## src/rtl/instruction_fetch_unit.sv

```systemverilog
// Fetch stage: five byte reads per 40-bit instruction, pc ownership and jump redirect; 6 cycles first read to ins_valid.
// Backpressure: instruction is held with mem_rd idle while ins_valid && !ins_ready; next fetch issues the cycle after acceptance.
module instruction_fetch_unit #(
  parameter logic [15:0] RESET_PC = 16'h0000
) (
  input  logic        clock,
  input  logic        reset,
  output logic [15:0] mem_addr,
  output logic        mem_rd,
  input  logic [7:0]  mem_data,
  output logic        ins_valid,
  input  logic        ins_ready,
  output logic [7:0]  ins_identifier,
  output logic [15:0] argument1,
  output logic [15:0] argument2,
  output logic [15:0] ins_pc,
  input  logic        jump_valid,
  input  logic [15:0] jump_target,
  output logic [15:0] pc
);

  typedef enum logic {FETCH, HOLD} stateT;

  stateT       state;
  stateT       stateNext;
  logic [2:0]  issueCnt;
  logic [2:0]  captureCnt;
  logic        dataValid;
  logic        accept;
  logic        restart;
  logic        doIssue;
  logic        captureByte;
  logic        lastByte;
  logic [2:0]  issueIdx;
  logic [15:0] pcNext;
  logic [15:0] baseNext;
  logic [15:0] fetchAddr;

  assign ins_valid = (state == HOLD);

  always_comb begin
    accept      = ins_valid && ins_ready;
    restart     = jump_valid || accept;
    pcNext      = pc;
    if (jump_valid) begin
      pcNext = jump_target;
    end else if (accept) begin
      pcNext = pc + 16'd1;
    end
    // A byte arriving on a jump edge belongs to the abandoned fetch.
    captureByte = (state == FETCH) && dataValid && !jump_valid;
    lastByte    = captureByte && (captureCnt == 3'd4);
    doIssue     = restart || ((state == FETCH) && (issueCnt < 3'd5));
    issueIdx    = restart ? 3'd0 : issueCnt;
    baseNext    = {pcNext[13:0], 2'b00} + pcNext;
    fetchAddr   = baseNext + {13'd0, issueIdx};
    stateNext   = state;
    if (restart) begin
      stateNext = FETCH;
    end else if (lastByte) begin
      stateNext = HOLD;
    end
  end

  always_ff @(posedge clock) begin
    if (reset) begin
      state <= FETCH;
    end else begin
      state <= stateNext;
    end
  end

  always_ff @(posedge clock) begin
    if (reset) begin
      pc             <= RESET_PC;
      issueCnt       <= 3'd0;
      captureCnt     <= 3'd0;
      dataValid      <= 1'b0;
      mem_rd         <= 1'b0;
      mem_addr       <= 16'd0;
      ins_identifier <= 8'd0;
      argument1      <= 16'd0;
      argument2      <= 16'd0;
      ins_pc         <= 16'd0;
    end else begin
      pc        <= pcNext;
      mem_rd    <= doIssue;
      dataValid <= mem_rd && !jump_valid;
      if (doIssue) begin
        mem_addr <= fetchAddr;
        issueCnt <= issueIdx + 3'd1;
      end
      if (restart) begin
        captureCnt <= 3'd0;
      end else if (captureByte) begin
        captureCnt <= captureCnt + 3'd1;
        case (captureCnt)
          3'd0: begin
            ins_identifier <= mem_data;
            ins_pc         <= pc;
          end
          3'd1: argument1[15:8] <= mem_data;
          3'd2: argument1[7:0]  <= mem_data;
          3'd3: argument2[15:8] <= mem_data;
          3'd4: argument2[7:0]  <= mem_data;
          default: ;
        endcase
      end
    end
  end

endmodule

```

## config.mk

```make
export PLATFORM = asap7
export DESIGN_NAME = instruction_fetch_unit
export DESIGN_NICKNAME = d
export VERILOG_FILES = /design/src/rtl/instruction_fetch_unit.sv
export SDC_FILE = /design/constraint.sdc
export NUM_CORES = 1
export LEC_CHECK = 0
export ABC_CLOCK_PERIOD_IN_PS = 1500
export BUFFER_PORTS_ARGS = -buffer_cell BUFx4_ASAP7_75t_R
export CELL_PAD_IN_SITES_DETAIL_PLACEMENT = 1
export CELL_PAD_IN_SITES_GLOBAL_PLACEMENT = 1
export CORE_UTILIZATION = 48
export CORNER = TC
export DETAILED_ROUTE_END_ITERATION = 8
export GPL_TIMING_DRIVEN = 0
export PLACE_DENSITY = 0.95
export SLEW_MARGIN = 20
export SYNTH_ARGS = -nofsm -noshare
export SYNTH_HDL_FRONTEND = slang
export SYNTH_SLANG_ARGS = --single-unit
```

## constraint.sdc

```tcl
# times in ps, capacitances in fF
create_clock -name clock -period 1500 [get_ports clock]
set_input_delay 75 -clock clock [delete_from_list [all_inputs] [get_ports clock]]
set_output_delay 75 -clock clock [all_outputs]
set_load 1 [all_outputs]
```

# --- Word-level counts from Yosys, hierarchy flattened ---
# Index checks and enable logic that the tools add are counted.
word_totals:
  output_inout_bits: 90
  inputBits: 28
  reg_bits: 97
op_classes:
  n_lt_le_gt_ge: 1
  bitwise_logic: 2
  n_eq_ne: 4
  add_sub_neg: 5
  muxes: 3
  n_reduce_logical: 16
op_table:
  columns: ["op", "count"]
  rows:
  - ["$mux 16", 2]
  - ["$add 16x1->16 const B", 1]
  - ["$add 16x16->16", 1]
  - ["$add 16x3->16", 1]
  - ["$reduce_and 3->1", 5]
  - ["$add 3x1->3 const B", 2]
  - ["$eq 3x2->1 const B", 2]
  - ["$logic_and 1x1->1", 6]
  - ["$eq 3x1->1 const B", 1]
  - ["$eq 3x3->1 const B", 1]
  - ["$logic_not 3->1", 1]
  - ["$lt 3x3->1 const B", 1]
  - ["$mux 3", 1]
  - ["$logic_or 1x1->1", 2]
  - ["$not 1->1", 2]
  - ["$reduce_or 2->1", 1]
  - ["$logic_not 1->1", 1]

# --- Depth between registers and ports, before layout ---
# Gate-level depths: netlist of run 1.
depth:
  word_depth: 5
  depth_mapped: 18
  depth_no_buf: 16

# --- Worst setup path before layout of run 1 ---
# OpenSTA, ideal clock, no wires.
synth_timing:
  path_type: "input port to flip-flop"
  startpoint: "in jump_valid"
  endpoint: "reg mem_addr[13]"
  path_buffers: 3
  setup_slack_ps: 878.6
  stages: 18
  t_arrival_ps: 601.2
  path_cell_list: "BUFx2 > INVx1 > BUFx2 > BUFx2 > AND3x1 > AO21x1 > FAx1 > INVx1 > FAx1 > INVx1 > AO32x1 > OA22x2 > AO221x1 > OA211x2 > AO21x2 > AO221x1 > XOR2x2 > OA211x2"
synth_via:
  elab_chain_len: 3
  elab_cells_between_ends: 6
  classes_between: "add/sub: 2; mux: 2; reduce/logical: 2"
synth_lines:
  columns: ["item", "line", "rtl"]
  rows:
  - ["from (decl)", "17", "input logic jump_valid,"]
  - ["$mux 16", "45", "if (jump_valid) begin"]
  - ["named net pcNext[2]", "35", "logic [15:0] pcNext;"]
  - ["$add 16x16->16", "55", "baseNext = {pcNext[13:0], 2'b00} + pcNext;"]
  - ["$add 16x3->16", "56", "fetchAddr = baseNext + {13'd0, issueIdx};"]
  - ["to (signal assigned)", "90", "mem_addr <= fetchAddr;"]
  - ["to (decl)", "8", "output logic [15:0] mem_addr,"]
# The timed path passes the listed nets, and every way through them passes these cells.
# A chain may end at the register's enable or synchronous reset.

# --- Worst setup path after layout of run 1 ---
layout_timing:
  startpoint: "reg state (netlist: ins_valid)"
  endpoint: "reg mem_addr[13]"
layout_via:
  elab_chain_len: 5
  elab_cells_between_ends: 10
  classes_between: "add/sub: 2; mux: 3; bitwise: 1; reduce/logical: 4"
layout_lines:
  columns: ["item", "line", "rtl"]
  rows:
  - ["from (decl)", "24", "stateT state;"]
  - ["from (signal assigned)", "69", "state <= stateNext;"]
  - ["$logic_and 1x1->1", "42", "accept = ins_valid && ins_ready;"]
  - ["$mux 16", "47", "end else if (accept) begin"]
  - ["$mux 16", "45", null]
  - ["named net pcNext[2]", "35", null]
  - ["$add 16x16->16", "55", null]
  - ["$add 16x3->16", "56", null]
# The timed path passes the listed nets, and every way through them passes these cells.

==> flow_metrics.env, run 1 <==
export IMPL_critical_path_required_ps=1556
export IMPL_routed_via_count=6346
export IMPL_remaining_drc_errors=0
export IMPL_maximum_frequency_from_static_timing_analysis_mhz=1600
export IMPL_worst_setup_path_startpoint="ins_valid"
export IMPL_maxCapViolCount=0
export IMPL_hpwl_mm=1.61
export IMPL_skew_ps=5.70
export IMPL_r2r_slack_ps=876
export IMPL_power_per_cell_area_nw_per_um2=1830
export IMPL_dr_wl_m3_mm=1.07
export IMPL_n_antenna_cell=0
export IMPL_place_port_buffers=115
export IMPL_synth_compound_area_share_pct=23.0
export IMPL_final_cycle_utilization_of_the_critical_path_pct=41.6
export IMPL_boundaryPins=118
export IMPL_resized_cells_post_cts=0
export IMPL_syn_mean_instance_area_sq_um=0.122
export IMPL_critical_path_reg2reg_endpoint="mem_addr[13]"
export IMPL_post_cts_setup_buffer_count=0
export IMPL_floorplan_die_area_sq_um=231
export IMPL_layout_drive_gt1_share_pct=48.1
export IMPL_syn_instance_count=682
export IMPL_setup_tns_ps=0
export IMPL_crit_path_max_fanout=10
export IMPL_cts_buffer_count=9
export IMPL_yosysWarningCount=1
export IMPL_dpl_worst_slack_ps=827
export IMPL_maxSlewViolCount=0
export IMPL_worstSetupStartpointType="register"
export IMPL_cts_reportedPaths_clkPinSlew_ps=33
export IMPL_overflow=0
export IMPL_grt_max_degree=20
export IMPL_setup_ws_ps=876
export IMPL_num_rows=48
export IMPL_end_kind="register"
export IMPL_drt_first_pass_iters=4
export IMPL_ctsRootBufferMaster="BUFx4_ASAP7_75t_R"
export IMPL_leak_pwr_uw=0.0991
export IMPL_die_y_um=15.2
export IMPL_iteration_0_drc_count_of_the_detailed_router=122
export IMPL_post_synth_fa_ha_maj_area_fraction_pct=1.43
export IMPL_yosysUniqueCellTypes=37
export IMPL_worstHoldPathType="in -> reg"
export IMPL_vdd_ir_drop_max_v=0.000720
export IMPL_number_of_buffers_on_the_longest_clock_path=2
export IMPL_headroom_to_the_max_slew_limit_pct=72.8
export IMPL_r2r_start="ins_valid"
export IMPL_worst_setup_path_category="reg -> reg"
export IMPL_first_global_vias=6382
export IMPL_worstRegToRegCells=17
export IMPL_cts_max_level=3
export IMPL_synth_fp_nets=712
export IMPL_final_antenna_net_count=0
export IMPL_grtUsageTotal_pct=10.9
export IMPL_final_hold_viol_count=0
export IMPL_flow_area_growth_from_synthesis_pct=21.3
export IMPL_layout_nets=838
export IMPL_wl_per_cell_um=2.25
export IMPL_wl_m4_um=187
export IMPL_tritoncts_clock_tree="done"
export IMPL_clkSinkCount=97
export IMPL_endpoint="mem_addr[13]"
export IMPL_first_pass_grt_wire_length_mm=3.20
export IMPL_place_gp_congestion=0.592
export IMPL_floorplan_initialDensity_pct=49.1
export IMPL_clk_latency_ps=68
export IMPL_period_needed_ps=624
export IMPL_timing_critical_path_arrival_ps=680
export IMPL_combinational_family_with_the_most_area_after_synthesis="simple AND/OR/NAND/NOR gates"
export IMPL_outcome="finished, final reports clean"
export IMPL_unrepaired_setup_endpoints_after_global_routing="no"
export IMPL_synth_area_sq_um=83.5
export IMPL_routed_wirelength_mm=2.05
export IMPL_holdBufCountCts=0
export IMPL_simple_logic_cell_fraction_of_the_synthesized_area_pct=23.6
export IMPL_setup_violations_final=0
export IMPL_vias_per_cell=6.98
export IMPL_worst_slew_pin_transition_ps=87.2
export IMPL_core_sq_um=170
export IMPL_route_layer_m2_wl_um=717
export IMPL_sequential_element_share_of_the_synthesized_area_pct=33.9
export IMPL_die_w_um=15.2
export IMPL_yosys_area_share_xor_xnor_pct=8.51
export IMPL_synth_seq_cells=97
[critical path, cell delays in order, from the launching register on]
cell                  delay, ps
DFFHQNx1_ASAP7_75t_R         58
BUFx6f_ASAP7_75t_R           27
OR2x2_ASAP7_75t_R            30
OR4x2_ASAP7_75t_R            57
AND3x1_ASAP7_75t_R           24
AO21x1_ASAP7_75t_R           32
FAx1_ASAP7_75t_R             40
INVx1_ASAP7_75t_R            23
FAx1_ASAP7_75t_R             37
INVx1_ASAP7_75t_R            17
AO32x1_ASAP7_75t_R           32
OA22x2_ASAP7_75t_R           33
AO221x1_ASAP7_75t_R          32
OA211x2_ASAP7_75t_R          37
AO21x2_ASAP7_75t_R           33
AO221x1_ASAP7_75t_R          34
XOR2x2_ASAP7_75t_R           35
OA211x2_ASAP7_75t_R          25
[state kept, by name, indices dropped and copies added, names as in the netlist]
register,cells
captureCnt,3
mem_addr,16
pc,16
ins_identifier,8
argument1,16
argument2,16
ins_valid,1
dataValid,1
issueCnt,3
ins_pc,16
mem_rd,1
[worst min path at each step]
stage	startpoint	to	slack, ps	depth (start not counted)
2_1_floorplan	mem_addr[12]	mem_addr[12]	51	1
3_3_place_gp	mem_addr[12]	mem_addr[12]	52	1
3_5_place_dp	mem_addr[12]	mem_addr[12]	53	1
4_1_cts	reset	mem_addr[5]	33	2
5_1_grt	reset	mem_addr[0]	32	2
6_report	reset	mem_addr[0]	34	2
[cell usage in the layout (no fill, tap or decap), types with 29 or more instances in the layout]
cell,n
XNOR2x2_ASAP7_75t_R,32
DFFHQNx1_ASAP7_75t_R,97
OA211x2_ASAP7_75t_R,67
OR2x2_ASAP7_75t_R,41
AND2x2_ASAP7_75t_R,31
NOR2x1_ASAP7_75t_R,34
NAND2x1_ASAP7_75t_R,57
BUFx4_ASAP7_75t_R,124
OR3x1_ASAP7_75t_R,29
INVx1_ASAP7_75t_R,115
BUFx2_ASAP7_75t_R,38
[Yosys cell counts]
cell                  number  area (sq um)
BUFx3_ASAP7_75t_R          1        0.0875
OA211x2_ASAP7_75t_R       67          7.81
NOR2x1_ASAP7_75t_R        34          2.97
NOR3x1_ASAP7_75t_R         2         0.321
AO21x2_ASAP7_75t_R         2         0.204
OR2x2_ASAP7_75t_R         41          3.59
BUFx2_ASAP7_75t_R         38          2.77
XNOR2x1_ASAP7_75t_R        3         0.525
AOI21x1_ASAP7_75t_R        9          1.05
NAND3x1_ASAP7_75t_R        1         0.160
AO21x1_ASAP7_75t_R        24          2.10
AND3x1_ASAP7_75t_R        12          1.05
AND4x1_ASAP7_75t_R         5         0.510
FAx1_ASAP7_75t_R           2         0.408
OAI21x1_ASAP7_75t_R        9          1.05
DFFHQNx1_ASAP7_75t_R      97          28.3
AO22x1_ASAP7_75t_R         2         0.262
NAND2x1_ASAP7_75t_R       57          4.99
AO221x1_ASAP7_75t_R        5         0.729
OR4x2_ASAP7_75t_R          1         0.117
XOR2x2_ASAP7_75t_R         9          1.44
OA22x2_ASAP7_75t_R         3         0.437
OA31x2_ASAP7_75t_R         7          1.53
OR4x1_ASAP7_75t_R          3         0.306
NAND3x2_ASAP7_75t_R        1         0.292
MAJx2_ASAP7_75t_R          6         0.787
XNOR2x2_ASAP7_75t_R       32          5.13
AO31x2_ASAP7_75t_R         2         0.467
AO32x1_ASAP7_75t_R         6         0.700
AND5x1_ASAP7_75t_R         1         0.117
BUFx6f_ASAP7_75t_R         1         0.146
OA21x2_ASAP7_75t_R        18          1.84
AND2x2_ASAP7_75t_R        31          2.71
OAI22x1_ASAP7_75t_R        2         0.292
INVx1_ASAP7_75t_R        115          5.03
AOI211x1_ASAP7_75t_R       4         0.700
OR3x1_ASAP7_75t_R         29          2.54
[metal layers]
metal	global-route usage [%]	share of wire [%]
M7	0	0
M6	0	0
M5	3.36	3.6
M4	2.98	9.1
M3	24.2	52
M2	22.0	35
[through the flow]
stage | area, sq um | util (%) | std cells | hold slack [ps] | total power, uW
finish | 101 | 59.6 | 909 | 34.3 | 186
detailed placement | 98.0 | 57.6 | 893 | 53.0 | 134
global route | 101 | 59.6 | 909 | 31.9 | 191
global placement | 98.0 | 57.6 | 893 | 52.3 | 133
CTS | 101 | 59.6 | 909 | 33.0 | 186
floorplan | 83.5 | - | 682 | 50.7 | 122
[area by class of cell]
type                       instances  area (sq um)
tap                               96          2.80
clock buffer                      11          1.56
timing repair buffer             115          11.7
clock inverter                     5          1.72
multi-input combinational        430          47.1
sequential                        97          28.3
inverter                         115          5.03
buffer                            40          3.00
fill                            1230          68.8
[report_power, final]
group          total (uW)  internal [uW]  switching, uW
Sequential           83.1           80.8           2.25
Combinational        47.9           26.0           21.8
Clock                54.9           23.5           31.3
Total                 186            130           55.4
[cells by family (layout without fill, tap and decap cells)]
family	count (synthesis)	in the layout
compound gates	160	160
xor+xnor	44	44
fa+ha+maj	8	8
buf+inv	155	286
flops	97	97
simple gates	218	218
No activity file was read; power rests on OpenSTA's default activity.
==> run 2: changes to the inputs <==
- ABC_CLOCK_PERIOD_IN_PS: 1500 -> 520
- CORE_UTILIZATION: 48 -> 40
- PLACE_DENSITY: 0.95 -> 0.87
- clock period: 1500 -> 520 ps (I/O delays scaled with it)
==> flow_metrics.env, run 2 (same netlist as run 1, synthesis figures left out) <==
export IMPL_outcome="complete, but fails checks"
export IMPL_violations="negative setup slack"
export IMPL_worst_setup_path_category="reg -> reg"
export IMPL_headroom_to_the_max_slew_limit_pct=71.3
export IMPL_postLayoutCoreUtil_pct=50.4
export IMPL_grtUsageTotal_pct=9.35
export IMPL_cts_reportedPaths_clkPinSlew_ps=37
export IMPL_die_y_um=16.4
export IMPL_final_hold_viol_count=0
export IMPL_final_cycle_utilization_of_the_critical_path_pct=111
export IMPL_tritoncts_clock_tree="done"
export IMPL_die_w_um=16.4
export IMPL_whs_endpoint="pc[1]"
export IMPL_cts_max_level=3
export IMPL_worst_setup_path_startpoint="ins_valid"
export IMPL_place_gp_congestion=0.567
export IMPL_worst_slew_pin_transition_ps=91.8
export IMPL_wl_per_cell_um=2.17
export IMPL_period_needed_ps=578
export IMPL_worstHoldPathType="in -> reg"
export IMPL_vias_per_cell=6.75
export IMPL_internal_power_uw=357
export IMPL_wl_m4_um=215
export IMPL_power_switching_uw=172
export IMPL_skew_ps=6.83
export IMPL_worstSetupStartpointType="register"
export IMPL_unrepaired_setup_endpoints_after_global_routing="yes"
export IMPL_number_of_buffers_on_the_longest_clock_path=2
export IMPL_design_power_total_uw=529
export IMPL_master_of_the_slowest_instance_on_the_critical_path="DFFHQNx1_ASAP7_75t_R"
export IMPL_comb_power_share_pct=26.6
export IMPL_remaining_drc_errors=0
export IMPL_layout_drive_gt1_share_pct=49.9
export IMPL_critical_path_required_ps=577
export IMPL_n_antenna_cell=0
export IMPL_worstRegToRegCells=17
export IMPL_floorplan_initialDensity_pct=40.4
export IMPL_clkSinkCount=97
export IMPL_dr_wl_m3_um=999
export IMPL_layout_nets=863
export IMPL_clock_power_share_pct=28.3
export IMPL_worstHoldPathCells=4
export IMPL_hpwl_mm=1.58
export IMPL_final_cells=944
export IMPL_power_sequential_fraction_pct=45.2
export IMPL_hp_start="jump_target[1]"
export IMPL_overflow=0
export IMPL_crit_path_max_fanout=4
export IMPL_r2r_slack_ps=-58
export IMPL_leak_pwr_uw=0.102
export IMPL_vdd_ir_drop_max_v=0.00173
export IMPL_final_antenna_net_count=0
export IMPL_power_per_cell_area_nw_per_um2=5100
export IMPL_dpl_worst_slack_ps=-96.3
export IMPL_setup_violations_final=5
export IMPL_grt_max_degree=23
export IMPL_critical_path_reg2reg_endpoint="mem_addr[13]"
export IMPL_core_sq_um=206
export IMPL_flow_area_growth_from_synthesis_pct=24.5
export IMPL_iteration_0_drc_count_of_the_detailed_router=164
export IMPL_clk_latency_ps=71
export IMPL_end_kind="register"
export IMPL_boundaryPins=118
export IMPL_route_layer_m2_wl_um=773
export IMPL_mostFrequentLayoutCells="BUFx4_ASAP7_75t_R, INVx1_ASAP7_75t_R, DFFHQNx1_ASAP7_75t_R, OA211x2_ASAP7_75t_R, NAND2x1_ASAP7_75t_R"
export IMPL_timing_critical_path_slowest_cell_delay_ps=59
export IMPL_maxSlewViolCount=0
export IMPL_drt_first_pass_iters=4
export IMPL_timing_critical_path_arrival_ps=636
export IMPL_layout_commonest_cell="BUFx4_ASAP7_75t_R"
export IMPL_numPlacedInstances=903
export IMPL_maximum_frequency_from_static_timing_analysis_mhz=1730
export IMPL_cts_buffer_count=9
export IMPL_r2r_start="ins_valid"
export IMPL_place_port_buffers=115
export IMPL_floorplan_die_area_sq_um=270
export IMPL_routed_wirelength_mm=2.05
export IMPL_num_rows=53
export IMPL_ctsRootBufferMaster="BUFx4_ASAP7_75t_R"
export IMPL_critical_path_cell_by_cell="BUFx6f -> OR2x6 -> OR4x2 -> AND3x1 -> AO21x2 -> FAx1 -> INVx1 -> FAx1 -> INVx1 -> AO32x1 -> OA22x2 -> AO221x1 -> OA211x2 -> AO21x2 -> AO221x1 -> XOR2x2 -> OA211x2"
export IMPL_switching_share_pct=32.5
export IMPL_first_global_vias=6075
export IMPL_setup_ws_ps=-58.2
export IMPL_maxCapViolCount=0
export IMPL_first_pass_grt_wire_length_mm=3.17
export IMPL_routed_via_count=6368
## run 2: changes by cell type in the layout (fill, tap and decap cells not counted), sizes merged
cell,before,now
BUF,166,189
CKINVDC,5,7
## run 2: final cells by class
type	instances	area (sq um)
Fill cell	1425	102
Multi-Input combinational cell	430	47.3
Sequential cell	97	28.3
Timing Repair Buffer	140	13.8
Inverter	115	5.03
Tap cell	106	3.09
Buffer	40	3.02
Clock inverter	7	2.54
Clock buffer	9	0.919
## run 2: layer usage
layer  vias to the layer above  GRT usage, %  part of all wire (%)
M3                         314          19.3                    49
M7                           -             0                     0
M4                          65          3.30                    11
M1                        2527             -                     -
M6                           0             0                     0
M2                        3462          20.5                    38
M5                           0          2.36                   2.7
## run 2: worst max-delay path by stage
stage | end | slack, ps | cells after the start
after floorplan | mem_addr[13] | -55 | 17
after global placement | mem_addr[13] | -90 | 18
after detailed placement | mem_addr[13] | -96 | 18
after CTS | mem_addr[13] | -55 | 17
after global routing | mem_addr[13] | -74 | 17
final | mem_addr[13] | -58 | 17
## run 2: what timing repair did
item,in CTS,in global routing
cloned,0,0
hold buffers,10,0
pin swaps,7,19
hold endpoints to repair,29,0
endpoints found under the setup margin,8,8
resized for setup,3,1
setup buffers,10,5
## run 2: metrics by stage
step / TNS [ps] / hold slack [ps] / area [sq um]
2_1_floorplan: -153 / 45.4 / 83.5
3_3_place_gp: -357 / 52.6 / 98.3
3_5_place_dp: -408 / 52.3 / 98.3
4_1_cts: -192 / 1.72 / 103
5_1_grt: -301 / 0.992 / 104
6_report: -199 / 2.56 / 104
## run 2: critical path: cells and delay by family, from the launching register on
family | cells | cell delay (ps)
compound gates | 8 | 244
xor+xnor | 1 | 36
fa+ha+maj | 2 | 74
buf+inv | 3 | 63
flops | 1 | 59
simple gates | 3 | 86
## run 2: power groups by stage
stage,logic (uW),registers (uW),clock network (uW)
after global routing,148,240,159
after detailed placement,137,249,0
after CTS,140,239,153
after global placement,136,249,0
final,141,239,150
after floorplan,102,248,0
==> run 3: changes to the inputs <==
- ABC_AREA: not set -> 1
==> flow_metrics.env, run 3 <==
export IMPL_outcome="finished, final reports clean"
export IMPL_wl_m4_um=135
export IMPL_leak_pwr_uw=0.105
export IMPL_maxSlewViolCount=0
export IMPL_overflow=0
export IMPL_clkSinkCount=97
export IMPL_dpl_worst_slack_ps=-35.1
export IMPL_synth_fp_nets=803
export IMPL_num_rows=55
export IMPL_endpoint="mem_addr[9]"
export IMPL_end_kind="register"
export IMPL_cts_buffer_count=9
export IMPL_nFillCells=1592
export IMPL_synth_most_common_cell="INVx1_ASAP7_75t_R"
export IMPL_route_layer_m2_wl_um=838
export IMPL_synth_top_cell_area_share_pct=31.5
export IMPL_maxCapViolCount=0
export IMPL_final_cycle_utilization_of_the_critical_path_pct=96.9
export IMPL_period_needed_ps=504
export IMPL_netlist_top_cells_area="DFFHQNx1_ASAP7_75t_R, NAND2x1_ASAP7_75t_R, INVx1_ASAP7_75t_R"
export IMPL_worstSetupStartpointType="register"
export IMPL_vdd_ir_drop_max_v=0.00148
export IMPL_worst_setup_path_category="reg -> reg"
export IMPL_skew_ps=5.60
export IMPL_grt_max_degree=22
export IMPL_cts_max_level=3
export IMPL_floorplan_initialDensity_pct=40.5
export IMPL_number_of_buffers_on_the_longest_clock_path=2
export IMPL_r2r_slack_ps=16
export IMPL_hp_start="jump_target[2]"
export IMPL_layout_nets=956
export IMPL_setup_ws_ps=16.3
export IMPL_final_hold_viol_count=0
export IMPL_yosysTopAreaCell="DFFHQNx1_ASAP7_75t_R"
export IMPL_syn_mean_instance_area_sq_um=0.116
export IMPL_syn_instance_count=773
export IMPL_place_gp_congestion=0.561
export IMPL_first_global_vias=6738
export IMPL_yosysUniqueCellTypes=34
export IMPL_synth_area_sq_um=89.9
export IMPL_tritoncts_clock_tree="done"
export IMPL_yosysWarningCount=1
export IMPL_sequential_element_share_of_the_synthesized_area_pct=31.5
export IMPL_final_antenna_net_count=0
export IMPL_worstHoldPathCells=4
export IMPL_die_y_um=17.0
export IMPL_critical_path_reg2reg_endpoint="mem_addr[9]"
export IMPL_wl_per_cell_um=2.04
export IMPL_mostFrequentLayoutCells="INVx1_ASAP7_75t_R, BUFx4_ASAP7_75t_R, NAND2x1_ASAP7_75t_R, DFFHQNx1_ASAP7_75t_R, NOR2x1_ASAP7_75t_R"
export IMPL_clk_latency_ps=70
export IMPL_routed_wirelength_mm=2.13
export IMPL_layout_commonest_cell="INVx1_ASAP7_75t_R"
export IMPL_cts_reportedPaths_clkPinSlew_ps=34
export IMPL_first_pass_grt_wire_length_mm=3.35
export IMPL_layout_drive_gt1_share_pct=38.7
export IMPL_remaining_drc_errors=0
export IMPL_hpwl_mm=1.71
export IMPL_postSynth_topFlopCell="DFFHQNx1_ASAP7_75t_R"
export IMPL_worstRegToRegCells=20
export IMPL_n_antenna_cell=0
export IMPL_synth_seq_cells=97
export IMPL_boundaryPins=118
export IMPL_routed_via_count=6816
export IMPL_vias_per_cell=6.55
export IMPL_crit_path_max_fanout=8
export IMPL_synth_commonest_cells="INVx1_ASAP7_75t_R, NAND2x1_ASAP7_75t_R, DFFHQNx1_ASAP7_75t_R"
export IMPL_asyncSetResetFlopFracSynth_pct=0
export IMPL_die_w_um=17.0
export IMPL_drt_first_pass_iters=3
export IMPL_fin_hold_ws_ps=5.49
export IMPL_worst_slew_pin_transition_ps=77.1
export IMPL_flow_area_growth_from_synthesis_pct=22.4
export IMPL_critical_path_required_ps=579
export IMPL_maximum_frequency_from_static_timing_analysis_mhz=1990
export IMPL_r2r_start="ins_valid"
export IMPL_grtUsageTotal_pct=9.11
export IMPL_ctsRootBufferMaster="BUFx4_ASAP7_75t_R"
export IMPL_worst_setup_path_startpoint="ins_valid"
export IMPL_timing_critical_path_arrival_ps=563
export IMPL_place_port_buffers=117
export IMPL_dr_wl_m3_mm=1.09
export IMPL_headroom_to_the_max_slew_limit_pct=75.9
export IMPL_floorplan_die_area_sq_um=289
export IMPL_setup_violations_final=0
export IMPL_core_sq_um=222
export IMPL_iteration_0_drc_count_of_the_detailed_router=111
export IMPL_power_per_cell_area_nw_per_um2=4790
export IMPL_worstHoldPathType="in -> reg"
-- run 3: routing by layer --
metal	track usage, %	part of all wire (%)
M2	20.0	39
M3	19.4	51
M4	2.14	6.3
M5	2.56	3.1
M6	0	0
M7	0	0
-- run 3: through the flow --
step | cell area [sq um] | power, uW | TNS (ps) | utilization, % | std cells
global placement | 105 | 389 | -54.2 | 47.3 | 1000
finish | 110 | 527 | 0 | 49.5 | 1041
detailed placement | 105 | 391 | -90.2 | 47.3 | 1000
global route | 110 | 543 | -3.14 | 49.5 | 1041
floorplan | 89.9 | 355 | 0 | - | 773
CTS | 109 | 528 | 0 | 49.2 | 1034
-- run 3: cell type report --
class                   instances  area [sq um]  area share (%)
clock inverters                 7          1.78            1.62
well taps                     110          3.21            2.92
plain buffers                  32          2.61            2.37
clock buffers                   9         0.919           0.835
multi-input cells             481          51.8            47.1
flip-flops and latches         97          28.3            25.7
repair buffers                142          14.0            12.7
inverters                     163          7.36            6.69
-- run 3: kinds of logic (layout without fill, tap and decap cells) --
| group | Yosys count | count (layout) | share of synthesized area [%] |
|---|---|---|---|
| simple gates | 246 | 246 | 26.2 |
| compound gates | 201 | 201 | 25.1 |
| buf+inv | 195 | 353 | 11.0 |
| flops | 97 | 97 | 31.5 |
| xor+xnor | 32 | 32 | 5.72 |
| fa+ha+maj | 2 | 2 | 0.454 |
-- run 3: worst min path at each step --
stage                        to  slack [ps]
floorplan                mem_rd          38
global placement    issueCnt[1]          61
detailed placement  issueCnt[1]          63
CTS                       pc[2]           3
global route              pc[2]           1
finish                    pc[2]           5
-- run 3: power breakdown --
part           total, uW  leakage, uW  switching, uW  internal, uW
registers            239       0.0216           6.29           233
logic                144       0.0808           76.3          67.9
clock network        143      0.00251           98.2          45.0
-- run 3: critical path: stages, from the launching register on --
cell	delay (ps)
DFFHQNx2_ASAP7_75t_R	65
BUFx6f_ASAP7_75t_R	21
INVx6_ASAP7_75t_R	7
NAND2x2_ASAP7_75t_R	25
NOR2x1_ASAP7_75t_R	25
NOR2x1_ASAP7_75t_R	15
AOI21x1_ASAP7_75t_R	22
INVx2_ASAP7_75t_R	21
NAND2x1_ASAP7_75t_R	17
INVx1_ASAP7_75t_R	22
NOR2x1_ASAP7_75t_R	18
AND2x2_ASAP7_75t_R	26
FAx1_ASAP7_75t_R	30
INVx1_ASAP7_75t_R	18
OAI21x1_ASAP7_75t_R	11
NOR2x1_ASAP7_75t_R	19
OAI21x1_ASAP7_75t_R	20
AND2x2_ASAP7_75t_R	29
OAI21x1_ASAP7_75t_R	18
XOR2x2_ASAP7_75t_R	38
OA21x2_ASAP7_75t_R	21
-- run 3: repair_timing --
action | 4_1_cts | 5_1_grt
resized for setup | 2 | 3
endpoints found under the hold margin | 19 | 0
endpoints found under the setup margin | 5 | 3
hold buffers | 12 | 0
setup buffers | 6 | 7
pin swaps | 0 | 3
